**src/rtl/collision_pkg.sv**
```systemverilog
// Shared types and default constants for the tank collision engine.
package collision_pkg;

  localparam int NUM_TANKS_DEF        = 2;
  localparam int BULLETS_PER_TANK_DEF = 3;
  localparam int POS_W_DEF            = 10;
  localparam int TANK_SIZE_DEF        = 32;
  localparam int LIVES_DEF            = 3;

  typedef logic [POS_W_DEF-1:0] pos_t;

  typedef enum logic [1:0] {
    ST_IDLE   = 2'd0,
    ST_SCAN   = 2'd1,
    ST_COMMIT = 2'd2
  } state_t;

endpackage

```
**src/rtl/box_hit_test.sv**
```systemverilog
// Strict point-inside-square test; box end is formed one bit wider so it never wraps.
module box_hit_test #(
  parameter int POS_W     = 10,
  parameter int TANK_SIZE = 32
) (
  input  logic [POS_W-1:0] px,
  input  logic [POS_W-1:0] py,
  input  logic [POS_W-1:0] bx,
  input  logic [POS_W-1:0] by,
  output logic             hit
);

  logic [POS_W:0] bx_end;
  logic [POS_W:0] by_end;

  assign bx_end = {1'b0, bx} + (POS_W+1)'(TANK_SIZE);
  assign by_end = {1'b0, by} + (POS_W+1)'(TANK_SIZE);

  assign hit = (px > bx) && ({1'b0, px} < bx_end) &&
               (py > by) && ({1'b0, py} < by_end);

endmodule

```
**src/rtl/collision_engine.sv**
```systemverilog
// Per-frame bullet/tank collision scan: one (shooter, slot, target) triple per cycle,
// hit pulses in COMMIT, lives bookkeeping and game-over detection.
module collision_engine
  import collision_pkg::*;
#(
  parameter int NUM_TANKS        = NUM_TANKS_DEF,
  parameter int BULLETS_PER_TANK = BULLETS_PER_TANK_DEF,
  parameter int POS_W            = POS_W_DEF,
  parameter int TANK_SIZE        = TANK_SIZE_DEF,
  parameter int LIVES            = LIVES_DEF
) (
  input  logic                                        clock,
  input  logic                                        reset,
  input  logic                                        frame_tick,
  input  logic [NUM_TANKS*BULLETS_PER_TANK*POS_W-1:0] bullet_x,
  input  logic [NUM_TANKS*BULLETS_PER_TANK*POS_W-1:0] bullet_y,
  input  logic [NUM_TANKS*BULLETS_PER_TANK-1:0]       bullet_active,
  input  logic [NUM_TANKS*POS_W-1:0]                  tank_x,
  input  logic [NUM_TANKS*POS_W-1:0]                  tank_y,
  output logic [NUM_TANKS*BULLETS_PER_TANK-1:0]       bullet_hit,
  output logic [NUM_TANKS-1:0]                        tank_hit,
  output logic [NUM_TANKS*4-1:0]                      lives,
  output logic                                        busy,
  output logic                                        frame_overrun,
  output logic                                        game_over,
  output logic [1:0]                                  winner,
  output logic                                        draw
);

  localparam int NB = NUM_TANKS * BULLETS_PER_TANK;

  state_t state, state_nx;

  logic [1:0]                 sh, sl, tg;
  logic [NB*POS_W-1:0]        sbx, sby;
  logic [NB-1:0]              sact;
  logic [NUM_TANKS*POS_W-1:0] stx, sty;
  logic [NB-1:0]              bflags;
  logic [NUM_TANKS-1:0]       tflags;
  logic [NUM_TANKS*4-1:0]     lives_q;

  logic [3:0]       bidx;
  logic [POS_W-1:0] cur_bx, cur_by, cur_tx, cur_ty;
  logic [NB-1:0]    act_vec;
  logic             cur_act;
  logic [3:0]       sh_lives, tg_lives;
  logic             box_hit, pair_hit, last_pair, accept;
  logic [2:0]       alive_cnt;
  logic [1:0]       low_idx;

  // Current triple, selected from the frame snapshot
  assign bidx     = 4'(sh) * 4'(BULLETS_PER_TANK) + 4'(sl);
  assign cur_bx   = sbx[bidx*POS_W +: POS_W];
  assign cur_by   = sby[bidx*POS_W +: POS_W];
  assign cur_tx   = stx[tg*POS_W +: POS_W];
  assign cur_ty   = sty[tg*POS_W +: POS_W];
  assign act_vec  = sact >> bidx;
  assign cur_act  = act_vec[0];
  assign sh_lives = lives_q[sh*4 +: 4];
  assign tg_lives = lives_q[tg*4 +: 4];

  box_hit_test #(
    .POS_W     (POS_W),
    .TANK_SIZE (TANK_SIZE)
  ) u_box_hit_test (
    .px  (cur_bx),
    .py  (cur_by),
    .bx  (cur_tx),
    .by  (cur_ty),
    .hit (box_hit)
  );

  assign pair_hit  = (state == ST_SCAN) && box_hit && cur_act && (sh != tg) &&
                     (sh_lives != 4'd0) && (tg_lives != 4'd0);
  assign last_pair = (sh == 2'(NUM_TANKS-1)) && (sl == 2'(BULLETS_PER_TANK-1)) &&
                     (tg == 2'(NUM_TANKS-1));
  assign accept    = (state == ST_IDLE) && frame_tick && !game_over;

  assign busy       = (state != ST_IDLE);
  assign bullet_hit = (state == ST_COMMIT) ? bflags : '0;
  assign tank_hit   = (state == ST_COMMIT) ? tflags : '0;
  assign lives      = lives_q;

  always_comb begin
    alive_cnt = '0;
    low_idx   = '0;
    for (int i = NUM_TANKS-1; i >= 0; i--) begin
      if (lives_q[i*4 +: 4] != 4'd0) begin
        alive_cnt = alive_cnt + 3'd1;
        low_idx   = 2'(i);
      end
    end
  end

  always_comb begin
    state_nx = state;
    case (state)
      ST_IDLE:   if (accept) state_nx = ST_SCAN;
      ST_SCAN:   if (last_pair) state_nx = ST_COMMIT;
      ST_COMMIT: state_nx = ST_IDLE;
      default:   state_nx = ST_IDLE;
    endcase
  end

  always_ff @(posedge clock) begin
    if (reset) begin
      state         <= ST_IDLE;
      sh            <= '0;
      sl            <= '0;
      tg            <= '0;
      sbx           <= '0;
      sby           <= '0;
      sact          <= '0;
      stx           <= '0;
      sty           <= '0;
      bflags        <= '0;
      tflags        <= '0;
      lives_q       <= {NUM_TANKS{4'(LIVES)}};
      frame_overrun <= 1'b0;
      game_over     <= 1'b0;
      winner        <= '0;
      draw          <= 1'b0;
    end else begin
      state <= state_nx;
      if (frame_tick && busy) frame_overrun <= 1'b1;

      if (accept) begin
        sbx    <= bullet_x;
        sby    <= bullet_y;
        sact   <= bullet_active;
        stx    <= tank_x;
        sty    <= tank_y;
        bflags <= '0;
        tflags <= '0;
        sh     <= '0;
        sl     <= '0;
        tg     <= '0;
      end

      // Target is the fastest-moving index, shooter the slowest
      if (state == ST_SCAN) begin
        if (pair_hit) begin
          bflags <= bflags | (NB'(1) << bidx);
          tflags <= tflags | (NUM_TANKS'(1) << tg);
        end
        if (tg == 2'(NUM_TANKS-1)) begin
          tg <= '0;
          if (sl == 2'(BULLETS_PER_TANK-1)) begin
            sl <= '0;
            sh <= sh + 2'd1;
          end else begin
            sl <= sl + 2'd1;
          end
        end else begin
          tg <= tg + 2'd1;
        end
      end

      // One life per hit tank per frame, however many bullets landed
      if (state == ST_COMMIT) begin
        for (int i = 0; i < NUM_TANKS; i++) begin
          if (tflags[i] && (lives_q[i*4 +: 4] != 4'd0))
            lives_q[i*4 +: 4] <= lives_q[i*4 +: 4] - 4'd1;
        end
      end

      if (!game_over && (alive_cnt <= 3'd1)) begin
        game_over <= 1'b1;
        draw      <= (alive_cnt == 3'd0);
        winner    <= low_idx;
      end
    end
  end

endmodule

```
**config.mk**
```make
export PLATFORM = ihp-sg13g2
export DESIGN_NAME = collision_engine
export DESIGN_NICKNAME = d
export VERILOG_FILES = /design/src/rtl/collision_pkg.sv /design/src/rtl/box_hit_test.sv /design/src/rtl/collision_engine.sv
export SDC_FILE = /design/constraint.sdc
export NUM_CORES = 1
export LEC_CHECK = 0
export BUFFER_PORTS_ARGS = -buffer_cell sg13g2_buf_1
export CORE_UTILIZATION = 47
export CTS_BUF_LIST = sg13g2_buf_8
export DETAILED_ROUTE_END_ITERATION = 12
export MAX_ROUTING_LAYER = Metal4
export PLACE_DENSITY = 0.69
export SLEW_MARGIN = 0
export SYNTH_ARGS = -nofsm -noshare
export SYNTH_HDL_FRONTEND = slang
export SYNTH_HIERARCHICAL = 1
export SYNTH_SLANG_ARGS = --single-unit
```
**constraint.sdc**
```tcl
create_clock -name clock -period 3.25 [get_ports clock]
set_input_delay 0.1625 -clock clock [delete_from_list [all_inputs] [get_ports clock]]
set_output_delay 0.1625 -clock clock [all_outputs]
set_load 0.05 [all_outputs]
```
### After elaboration in Yosys (flattened, before gate mapping)

Cells that the tools add are included.

* input bits: 169
* output and inout port bits: 22
* bits in registers: 195
* word-level logic and storage cells: 107

* shift operators: 9
* mux-type cells: 26
* equality and inequality tests: 8
* multiply operators: 3
* bitwise operators: 2
* $add $sub $neg: 9
* reductions and logical operators: 28
* $lt $le $gt $ge: 5

Operator list (number)
* indexed part select 60 x 9 -> 10 bit: 2
* indexed part select 20 x 7 -> 10 bit: 2
* two-way mux 2 bit: 18
* two-way mux 6 bit: 4
* adder 10 x 6 -> 11 bit (second input constant): 2
* less-than comparator 10 x 11 -> 1 bit: 2
* > comparator 10 bit: 2
* logical AND 1 bit: 16
* nonzero test 4 bit: 4
* indexed part select 8 x 5 -> 4 bit: 2
* subtractor 4 x 1 -> 4 bit (second input constant): 2
* multiplier 4 x 3 -> 7 bit (second input constant): 1
* adder 2 x 1 -> 2 bit (second input constant): 3
* == test 2 x 1 -> 1 bit (second input constant): 3
* bitwise OR 6 bit: 1
* AND reduction 2 bit: 3
* left shift 1 x 4 -> 6 bit (first input constant): 1
* right shift 6 x 4 -> 1 bit: 1
* multiplier 2 x 3 -> 5 bit (second input constant): 1
* adder 4 x 2 -> 4 bit: 1
* == test 2 bit (second input constant): 2
* multiplier 2 x 2 -> 4 bit (second input constant): 1
* inequality test 2 bit (second input constant): 2
* case mux 2 bit (2 select lines): 1
* 11 further kinds: 13

### Depth between registers and ports, before layout

Gate-level depths: netlist of run 1.

* depth after elaboration: 15
* depth in mapped cells: 18
* gate-level depth less buffers: 14

### Hierarchy

Netlist of run 1, hierarchy kept.

Modules (own cells, without submodules)
* collision_engine: times used 1, sequential area each 9503.8 um2, cells each 1135, area each 17900.8 um2
* box_hit_test: times used 1, sequential area each 0.0 um2, cells each 153, area each 1511.4 um2

### Worst setup path after synthesis of run 1

OpenSTA, ideal clock, no wires.

* kind: register to register
* from: register sh[0]
* to: register bflags[3]
* data required time: 3.121 ns
* path buffers: 4
* data arrival time: 2.185 ns
* stages on the path, launching flop included: 17
* setup time: 0.129 ns
* slack: 0.936 ns
* period minus slack after synthesis: 2.314 ns
* cell sequence: dfrbpq_1 -> buf_8 -> buf_4 -> nand2_1 -> o21ai_1 -> buf_8 -> a21oi_2 -> a221oi_1 -> xnor2_1 -> and4_1 -> and3_1 -> a221oi_1 -> nor4_2 -> and3_1 -> buf_2 -> nand4_1 -> o21ai_1

* elaborated cells between the ends (all ways): 25
* those cells by class: add/sub: 1; mul: 2; order compare: 4; eq/ne: 1; shift: 5; mux: 2; bitwise: 1; reduce/logical: 9

RTL lines
* start: declaration: line collision_engine.sv:34 `logic [1:0] sh, sl, tg;`
* start signal: assignment: line collision_engine.sv:150 `sh <= sh + 2'd1;`
* multiplier 2 x 2 -> 4 bit (*): line collision_engine.sv:52 `assign bidx = 4'(sh) * 4'(BULLETS_PER_TANK) + 4'(sl);`
* adder 4 x 2 -> 4 bit (*): line collision_engine.sv:52
* multiplier 4 x 3 -> 7 bit (*): line collision_engine.sv:54 `assign cur_by = sby[bidx*POS_W +: POS_W];`
* indexed part select 60 x 9 -> 10 bit (*): line collision_engine.sv:54
* via cur_by[5]: line collision_engine.sv:43 `logic [POS_W-1:0] cur_bx, cur_by, cur_tx, cur_ty;`
* > comparator 10 bit: line box_hit_test.sv:20 `(py > by) && ({1'b0, py} < by_end);`
* logical AND 1 bit: line box_hit_test.sv:19 `assign hit = (px > bx) && ({1'b0, px} < bx_end) &&`
* logical AND 1 bit (*): line box_hit_test.sv:20
* via box_hit: line collision_engine.sv:47 `logic box_hit, pair_hit, last_pair, accept;`
* logical AND 1 bit (*) (4 in a row): line collision_engine.sv:73 `assign pair_hit = (state == ST_SCAN) && box_hit && cur_act && (sh != tg) &&`
* logical AND 1 bit (*): line collision_engine.sv:74 `(sh_lives != 4'd0) && (tg_lives != 4'd0);`
* two-way mux 6 bit (*): line collision_engine.sv:142 `if (pair_hit) begin`
* two-way mux 6 bit (*): line collision_engine.sv:141 `if (state == ST_SCAN) begin`
* end signal: assignment: line collision_engine.sv:143 `bflags <= bflags | (NB'(1) << bidx);`
* end: declaration: line collision_engine.sv:38 `logic [NB-1:0] bflags;`

The timed path passes the listed nets; every way through them passes the cells marked *.
A chain may end at the register's enable or synchronous reset.

### Final worst setup path of run 1

Ends and elaborated chain as after synthesis.

==> impl_metrics.py, run 1 <==
metrics = {
    "status": {
        "status": "finished, violations left",
        "violations": "fanout limit",
    },
    "sta": {
        "finalCritPeriodShare": 0.9253,
        "drv_fanout": 1,
        "grt_setup_unrepaired": "false",
        "finalHoldViolations": 0,
        "tightest_slew_ns": 0.5221,
        "setup_ws_ns": 0.2428,
        "finalCriticalPeriod_ns": 3.007,
        "fmax_mhz": 332.5,
        "setup_violations": 0,
        "relSlewSlack": 0.7918,
        "tns_ns": 0,
        "skew_ns": 0.004916,
        "final_max_slew_viol_count": 0,
    },
    "floorplanning": {
        "tap-cell-count": 0,
        "die_w_um": 238.2,
        "die_area_um2": 56750,
        "core_um2": 40580,
        "start_util": 0.4784,
        "die_h_um": 238.2,
        "pin_count": 191,
        "placementRows": 53,
    },
    "routing": {
        "firstDrtPassIters": 4,
        "drt_iter0_markers": 547,
        "dr_wl_metal3_um": 20040,
        "wirelength_um": 43670,
        "routed-via-count": 9858,
        "dr_wl_metal4_um": 985,
        "viasPerCell": 5.560,
        "drtAntennaViolNets": 0,
        "wl_per_cell_um": 24.63,
        "drc_errors": 0,
        "wl_metal2_um": 22640,
    },
    "synth": {
        "ys.flop_type": "dfrbpq_1",
        "yosysSeqAreaShare": 0.4896,
        "synth_area_um2": 19410,
        "synth-seq-cells": 194,
        "synth_cell_types": 37,
        "syn_inst": 1288,
        "synth.avg_cell_area_um2": 15.07,
        "yosys_warnings": 4,
    },
    "placed_design": {
        "place_inst": 1699,
        "port_buffers": 189,
        "place_ws_ns": 0.2846,
        "gp_congestion": 0.6860,
        "dp_hpwl_um": 35680,
    },
    "finish": {
        "area_growth_pct": 21.96,
        "fin_cells": 1773,
        "nNetsFinal": 1942,
        "diodes": 0,
        "drive_above_1_share": 0.04625,
    },
    "global_route": {
        "grt_max_degree": 17,
        "track_usage": 0.1391,
        "antenna_found_initial": 0,
        "grt_overflow": 0,
        "grt_pass1_wl_um": 68000,
        "grt_pass1_vias": 10300,
    },
    "setup_path": {
        "path_max_fanout": 8,
        "slowest_delay_ns": 0.32,
        "required_ns": 3.42,
        "crit_buf_inv": 3,
        "crit_family": "simple AND/OR/NAND/NOR gates",
        "worstPathCellList": "buf_2, nand2_1, o21ai_1, buf_1, buf_1, a21oi_2, a221oi_1, xnor2_1, and4_1, and3_1, a221oi_1, nor4_2, and3_1, nand4_1, o21ai_1",
        "crit_path_start_kind": "flop",
        "slowest_stage": "o21ai_1",
        "arrival_ns": 3.18,
        "crit_type": "flop to flop",
        "end_kind": "flop",
    },
    "clocking": {
        "post_cts_resized": 0,
        "h-tree-depth": 5,
        "cts.clk_slew.worst_paths_ns": 0.03,
        "root_buffer": "buf_8",
        "cts.path.max_buffers": 3,
        "cts_buffers": 49,
        "clock-sinks": 194,
        "clock_latency_ns": 0.31,
        "cts_tree": "built",
    },
    "power_and_ir_drop": {
        "power_mw": 5.740,
        "power_density_nw_per_um2": 242.4,
        "ir_drop_v": 0.004699,
        "leakage_nw": 1140,
    },
    "min_path": {
        "hold_path_class": "input pin to flop",
    },
    "run": {
        "cap_violations": 0,
    },
}
[cell type report]
| cell class | count | area, um2 |
|---|---|---|
| timing repair buffer | 345 | 2723 |
| inverter | 24 | 132.5 |
| fill | 2327 | 16910 |
| clock buffer | 49 | 1156 |
| sequential | 194 | 9504 |
| tie | 195 | 1415 |
| clock inverter | 2 | 10.89 |
| multi-input combinational | 964 | 8733 |
[placed cells by master (no fill, tap or decap), types with 4 or more instances in the layout]
cell             n
a21o_1          24
a21oi_1        220
a21oi_2         20
a221oi_1        49
and2_1          32
and3_1           6
and4_1           4
buf_1          316
buf_2            6
buf_8           49
dfrbpq_1       194
dlygate4sd3_1   23
inv_1           25
nand2_1        382
nand2b_1        47
nand3_1         12
nand3b_1         6
nand4_1          6
nor2_1          24
nor2b_1         20
nor3_1          15
nor4_1          12
o21ai_1         53
or2_1            5
tiehi          194
xnor2_1          7
xor2_1           8
[cells in the mapped netlist, types with 23 or more instances]
| library cell | count | area (um2) |
|---|---|---|
| a21oi_1 | 220 | 1996 |
| nor2_1 | 24 | 174.2 |
| inv_1 | 23 | 125.2 |
| dfrbpq_1 | 194 | 9504 |
| buf_1 | 53 | 384.7 |
| nand2b_1 | 47 | 426.4 |
| and2_1 | 32 | 290.3 |
| nand2_1 | 382 | 2772 |
| a221oi_1 | 49 | 711.2 |
| buf_2 | 31 | 281.2 |
| o21ai_1 | 53 | 480.8 |
| a21o_1 | 24 | 304.8 |
[power by group]
group          switching [mW]  internal, mW
registers              0.0528          3.38
clock network           0.684          1.11
logic                   0.309         0.204
[metrics by stage]
| stage | instance area [um2] | util | hold WS, ns |
|---|---|---|---|
| after floorplan | 20810 | - | 0.2615 |
| after global placement | 22130 | 0.5454 | 0.2695 |
| after detailed placement | 22130 | 0.5454 | 0.2735 |
| after CTS | 23660 | 0.5830 | 0.0001228 |
| after global routing | 23670 | 0.5834 | 0.00001210 |
| final | 23670 | 0.5834 | 0.02282 |
[flip-flops by register name (all words and copies together), names as in the netlist]
name,flops
sact,6
frame_overrun,1
tg,2
sbx,60
lives,8
sby,60
stx,20
draw,1
winner,1
sl,2
sh,2
tflags,2
sty,20
bflags,6
state,2
game_over,1
[worst register-to-register path: cells and delay by family, from the launching register on]
kind,cells,stage delay [ns]
AOI/OAI and AO/OA,5,0.84
xor gates and xnor gates,1,0.15
buffers and inverters,3,0.61
DFF,1,0.27
and+or+nand+nor,6,0.99
[cell families after synthesis]
family	count (synthesis)	share of synthesized area
simple gates	578	0.2397
buf+inv	128	0.05982
xor+xnor	15	0.01122
compound gates	368	0.1960
flops	194	0.4896
other cells	2	0.0007477
mux	3	0.002897
[metal layers]
| metal | track usage | part of all wire | vias up |
|---|---|---|---|
| Metal1 | - | - | 5299 |
| Metal4 | 0.002658 | 0.023 | 0 |
| Metal5 | - | 0 | - |
| Metal3 | 0.1646 | 0.46 | 172 |
| Metal2 | 0.2430 | 0.52 | 4387 |
[worst paths after layout]
| check | endpoint | depth (start not counted) | slack (ns) | startpoint |
|---|---|---|---|---|
| max reg2reg | bflags[3] | 15 | 0.24 | sh[0] |
| max | bflags[3] | 15 | 0.24 | sh[0] |
| min | sbx[52] | 3 | 0.02 | bullet_x[52] |
| min reg2reg | frame_overrun | 2 | 0.28 | frame_overrun |
[timing repair]
item / 4_1_cts / 5_1_grt
hold buffers: 22 / 1
setup buffers: 0 / 0
endpoints found under the hold margin: 22 / 1
(Power assumes the default switching activity.)
==> run 2, diff against run 1 <==
Settings changed: PLACE_DENSITY 0.69 to 0.65.
Clock period 3.25 ns to 3.1 ns, I/O delays scaled along.
==> impl_metrics.py, run 2 (same netlist as run 1, synthesis figures left out) <==
metrics = {
    "status": {
        "status": "finished, violations left",
        "violations": "fanout limit",
    },
    "floorplanning": {
        "core_um2": 40580,
        "die_w_um": 238.2,
        "start_util": 0.4784,
        "placementRows": 53,
        "die_area_um2": 56750,
        "pin_count": 191,
        "tap-cell-count": 0,
        "die_h_um": 238.2,
    },
    "setup_path": {
        "required_ns": 3.27,
        "crit_type": "flop to flop",
        "slowest_delay_ns": 0.27,
        "path_max_fanout": 8,
        "arrival_ns": 3.04,
        "slowest_stage": "dfrbpq_1",
        "end_kind": "flop",
        "crit_buf_inv": 3,
        "crit_path_start_kind": "flop",
        "worstPathCellList": "xnor2_1, buf_1, nand2_1, o21ai_1, buf_2, buf_1, a21oi_2, a221oi_1, nand2b_1, and3_1, nor4_1, or3_2, a221oi_1, nor4_2, and3_2, nand4_1, o21ai_1",
        "crit_family": "simple AND/OR/NAND/NOR gates",
    },
    "power_and_ir_drop": {
        "power.switching_mw": 1.118,
        "power_density_nw_per_um2": 241.8,
        "p_int_mw": 4.980,
        "seq_power_share": 0.591,
        "ir_drop_v": 0.004556,
        "swShare": 0.1833,
        "clkPwrFrac": 0.308,
        "p_comb_frac": 0.101,
        "leakage_nw": 1091,
    },
    "clocking": {
        "cts.path.max_buffers": 3,
        "root_buffer": "buf_8",
        "cts_tree": "built",
        "clock-sinks": 194,
        "cts.clk_slew.worst_paths_ns": 0.03,
        "clock_latency_ns": 0.32,
        "cts_buffers": 49,
        "h-tree-depth": 5,
    },
    "sta": {
        "tightest_slew_ns": 0.6036,
        "final_max_slew_viol_count": 0,
        "drv_fanout": 1,
        "finalCritPeriodShare": 0.9246,
        "relSlewSlack": 0.7593,
        "fmax_mhz": 348.9,
        "skew_ns": 0.01898,
        "finalCriticalPeriod_ns": 2.866,
        "tns_ns": 0,
        "finalHoldViolations": 0,
        "setup_violations": 0,
    },
    "routing": {
        "dr_wl_metal4_um": 1484,
        "drt_iter0_markers": 655,
        "top_layer_used": "Metal4",
        "wl_per_cell_um": 25.00,
        "drtAntennaViolNets": 0,
        "firstDrtPassIters": 5,
        "wl_metal2_um": 24150,
        "routed-via-count": 10530,
        "wirelength_um": 46900,
        "viasPerCell": 5.611,
        "drc_errors": 0,
        "dr_wl_metal3_um": 21260,
    },
    "finish": {
        "mostFrequentLayoutCell": "nand2_1",
        "design_area_um2": 25220,
        "diodes": 0,
        "top_regs": "sbx x60, sby x60",
        "nNetsFinal": 2045,
        "layout_common_cells": "nand2_1 (382), buf_1 (333), a21oi_1 (220)",
        "fin_cells": 1876,
        "drive_above_1_share": 0.04797,
        "area_growth_pct": 29.93,
    },
    "global_route": {
        "grt_pass1_wl_um": 69800,
        "grt_pass1_vias": 10690,
        "grt_overflow": 0,
        "grt_max_degree": 17,
        "antenna_found_initial": 0,
        "track_usage": 0.1436,
    },
    "min_path": {
        "hold_path_class": "input pin to flop",
    },
    "run": {
        "cap_violations": 0,
    },
    "placed_design": {
        "gp_congestion": 0.6842,
        "port_buffers": 189,
        "placed_area_um2": 22210,
        "place_inst": 1708,
        "dp_hpwl_um": 36500,
    },
}
## run 2: worst reg2reg max path, stage delays in order (launching register included)
cell      delay [ns]
dfrbpq_1        0.27
xnor2_1         0.19
buf_1           0.12
nand2_1         0.05
o21ai_1         0.07
buf_2           0.17
buf_1           0.17
a21oi_2         0.08
a221oi_1        0.25
nand2b_1        0.15
and3_1          0.13
nor4_1          0.16
or3_2           0.14
a221oi_1        0.10
nor4_2          0.18
and3_2          0.23
nand4_1         0.14
o21ai_1         0.11
## run 2: routing by layer
metal	track usage	vias to the layer above
Metal1	-	5517
Metal2	0.2479	4756
Metal3	0.1744	253
Metal4	0	0
Metal5	-	-
## run 2: path summary, 6_finish.rpt
| path | startpoint | to | slack [ns] | cells past startpoint |
|---|---|---|---|---|
| worst max-delay path | sl[1] | bflags[3] | 0.23 | 17 |
| worst min-delay path | bullet_active[0] | sact[0] | 0.02 | 3 |
| worst max register to register | sl[1] | bflags[3] | 0.23 | 17 |
| worst min register to register | bflags[2] | bflags[2] | 0.29 | 2 |
## run 2: final cells by class
type,count,area [um2]
Clock buffer,49,1156
Timing Repair Buffer,448,4244
Clock inverter,2,10.89
Inverter,24,132.5
Sequential cell,194,9504
Multi-Input combinational cell,964,8760
Tie cell,195,1415
Fill cell,2146,15360
## run 2: power by group through the flow
stage | Clock [mW] | Combinational, mW | Sequential, mW
6_report | 1.88 | 0.613 | 3.61
3_5_place_dp | 0 | 0.515 | 3.64
4_1_cts | 1.90 | 0.557 | 3.61
2_1_floorplan | 0 | 0.360 | 3.61
5_1_grt | 2.00 | 0.683 | 3.62
3_3_place_gp | 0 | 0.507 | 3.64
## run 2: timing repair
item,4_1_cts,5_1_grt
setup buffers,0,11
endpoints found under the setup margin,0,8
hold buffers,52,54
hold endpoints to repair,52,54
gates resized for setup,0,7
## run 2: through the flow
step	power [mW]	hold WS, ns	utilization	worst slack, ns
after floorplan	3.965	0.2608	-	0.7864
after global placement	4.143	0.2820	0.5474	0.2453
after detailed placement	4.152	0.2836	0.5474	0.1415
after CTS	6.068	0.0004490	0.5971	0.1178
after global routing	6.301	-0.004717	0.6215	-0.01184
final	6.099	0.02183	0.6215	0.2338
==> run 3, diff against run 2 <==
Settings changed: MAX_ROUTING_LAYER Metal4 to unset, SYNTH_HIERARCHICAL 1 to unset.
==> impl_metrics.py, run 3 <==
metrics = {
    "status": {
        "status": "finished, violations left",
        "violations": "fanout limit",
    },
    "routing": {
        "routed-via-count": 10700,
        "firstDrtPassIters": 5,
        "viasPerCell": 5.688,
        "wl_per_cell_um": 25.58,
        "drtAntennaViolNets": 0,
        "drc_errors": 0,
        "drt_iter0_markers": 621,
        "wirelength_um": 48130,
    },
    "synth": {
        "yosysSeqAreaShare": 0.4734,
        "netlist_top_cells_area": "dfrbpq_1 (47%), nand2_1 (15%), a21oi_1 (10%), o21ai_1 (3.6%), buf_1 (3.0%)",
        "synth_top_area_frac": 0.4734,
        "synth_area_um2": 20080,
        "syn_inst": 1385,
        "synth-seq-cells": 194,
        "synth_common_cells": "nand2_1 (413), a21oi_1 (229), dfrbpq_1 (194)",
        "synth_cell_types": 37,
        "yosysMostFrequentCell": "nand2_1",
        "yosys_warnings": 1,
        "synth.avg_cell_area_um2": 14.50,
        "ys.flop_type": "dfrbpq_1",
        "synth_top_area_cell": "dfrbpq_1",
    },
    "setup_path": {
        "arrival_ns": 2.88,
        "timing.critical_path.from": "sl[0]",
        "crit_end": "bflags[0]",
        "r2r_start": "sl[0]",
        "crit_path_start_kind": "flop",
        "end_kind": "flop",
        "required_ns": 3.28,
        "crit_type": "flop to flop",
        "r2r_cells": 12,
        "reg2reg_to": "bflags[0]",
        "rrSetupSlack_ns": 0.40,
        "path_max_fanout": 8,
    },
    "finish": {
        "top_regs": "sbx x60, sby x60",
        "area_growth_pct": 22.82,
        "drive_above_1_share": 0.03190,
        "layout_common_cells": "nand2_1 (413), buf_1 (323), a21oi_1 (229)",
        "diodes": 0,
        "seq_area_um2": 9504,
        "design_area_um2": 24660,
        "fill_cells": 2344,
        "nNetsFinal": 2050,
        "mostFrequentLayoutCell": "nand2_1",
        "multi_input_area_um2": 9428,
        "utilization": 0.5853,
    },
    "floorplanning": {
        "tap-cell-count": 0,
        "die_h_um": 241.7,
        "core_um2": 42130,
        "die_w_um": 241.7,
        "pin_count": 191,
        "start_util": 0.4766,
        "placementRows": 54,
        "die_area_um2": 58410,
    },
    "power_and_ir_drop": {
        "power_density_nw_per_um2": 245.5,
        "leakage_nw": 1194,
        "ir_drop_v": 0.01363,
    },
    "sta": {
        "relSlewSlack": 0.8250,
        "skew_ns": 0.01150,
        "grt_setup_unrepaired": "false",
        "hold_ws_ns": 0.01663,
        "finalCritPeriodShare": 0.8722,
        "finalHoldViolations": 0,
        "setup_violations": 0,
        "final_max_slew_viol_count": 0,
        "drv_fanout": 1,
        "finalCriticalPeriod_ns": 2.704,
        "fmax_mhz": 369.8,
        "tns_ns": 0,
        "tightest_slew_ns": 0.4387,
    },
    "clocking": {
        "cts_buffers": 49,
        "postCtsSetupRepairBufs": 0,
        "root_buffer": "buf_8",
        "cts.clk_slew.worst_paths_ns": 0.03,
        "cts.path.max_buffers": 3,
        "clock_latency_ns": 0.31,
        "h-tree-depth": 5,
        "cts_tree": "built",
        "clock-sinks": 194,
    },
    "global_route": {
        "track_usage": 0.1089,
        "antenna_found_initial": 0,
        "grt_pass1_vias": 11040,
        "grt_overflow": 0,
        "grt_pass1_wl_um": 73790,
        "grt_max_degree": 17,
    },
    "min_path": {
        "hold_path_class": "input pin to flop",
    },
    "placed_design": {
        "port_buffers": 189,
        "dp_hpwl_um": 39450,
        "gp_congestion": 0.5305,
        "placed_area_um2": 22910,
    },
    "run": {
        "cap_violations": 0,
    },
}
run 3: cell families (layout without fill, tap and decap cells):
logic type / after synthesis / count (layout) / share of synthesized area
AOI/OAI and AO/OA: 362 / 362 / 0.1735
xor gates and xnor gates: 18 / 18 / 0.01301
buffers and inverters: 143 / 446 / 0.05639
DFF: 194 / 194 / 0.4734
muxes: 32 / 32 / 0.02901
other: 2 / 195 / 0.0007230
and+or+nand+nor: 634 / 634 / 0.2540
run 3: metal layers:
| layer | wire length, um | up-vias | track usage | share of wire |
|---|---|---|---|---|
| Metal1 | - | 5616 | - | - |
| Metal2 | 23920 | 4844 | 0.2571 | 0.50 |
| Metal3 | 22450 | 238 | 0.1817 | 0.47 |
| Metal4 | 1743 | 2 | 0.004184 | 0.036 |
| Metal5 | 15 | - | 0 | 0.00031 |
run 3: how the worst min path moves through the flow:
stage                          start  slack [ns]             to  cells after the start
floorplan           bullet_active[0]        0.26        sact[0]                      2
global placement       frame_overrun        0.28  frame_overrun                      2
detailed placement         tflags[1]        0.28      tflags[1]                      2
CTS                     bullet_y[20]     0.00008        sby[20]                      3
global route            bullet_y[20]      0.0008        sby[20]                      3
finish                  bullet_x[20]        0.02        sbx[20]                      3
run 3: per-stage QoR:
step,setup slack [ns],std cells,power [mW]
global placement,0.5417,1794,4.153
detailed placement,0.4600,1794,4.161
global route,0.1255,1881,6.243
CTS,0.4396,1876,6.057
floorplan,1.193,1578,3.967
finish,0.3962,1881,6.054
run 3: cell type report:
class	instances	share of cell area
sequential	194	0.3854
multi-input combinational	1046	0.3823
timing repair buffer	364	0.1207
tie	195	0.05739
clock buffer	49	0.04687
inverter	31	0.006843
clock inverter	2	0.0004415
run 3: report_power, final:
| group | total [mW] | internal (mW) | switching [mW] |
|---|---|---|---|
| Sequential | 3.60 | 3.54 | 0.0588 |
| Combinational | 0.563 | 0.231 | 0.332 |
| Clock | 1.89 | 1.16 | 0.729 |
| Total | 6.05 | 4.93 | 1.12 |
run 3: timing repair:
| action | CTS | global route |
|---|---|---|
| endpoints found under the hold margin | 31 | 5 |
| gates resized for setup | 0 | 0 |
| hold buffers | 31 | 5 |
run 3: worst max-delay path, stage by stage (launching register included):
cell and delay, ns:
dfrbpq_1 0.26, buf_1 0.22, nand3_1 0.32, o21ai_1 0.10, a221oi_1 0.09, o21ai_1 0.39, xnor2_1 0.18, nor4_2 0.20
and3_2 0.18, nor3_1 0.05, o21ai_1 0.32, nand3_1 0.16, o21ai_1 0.10
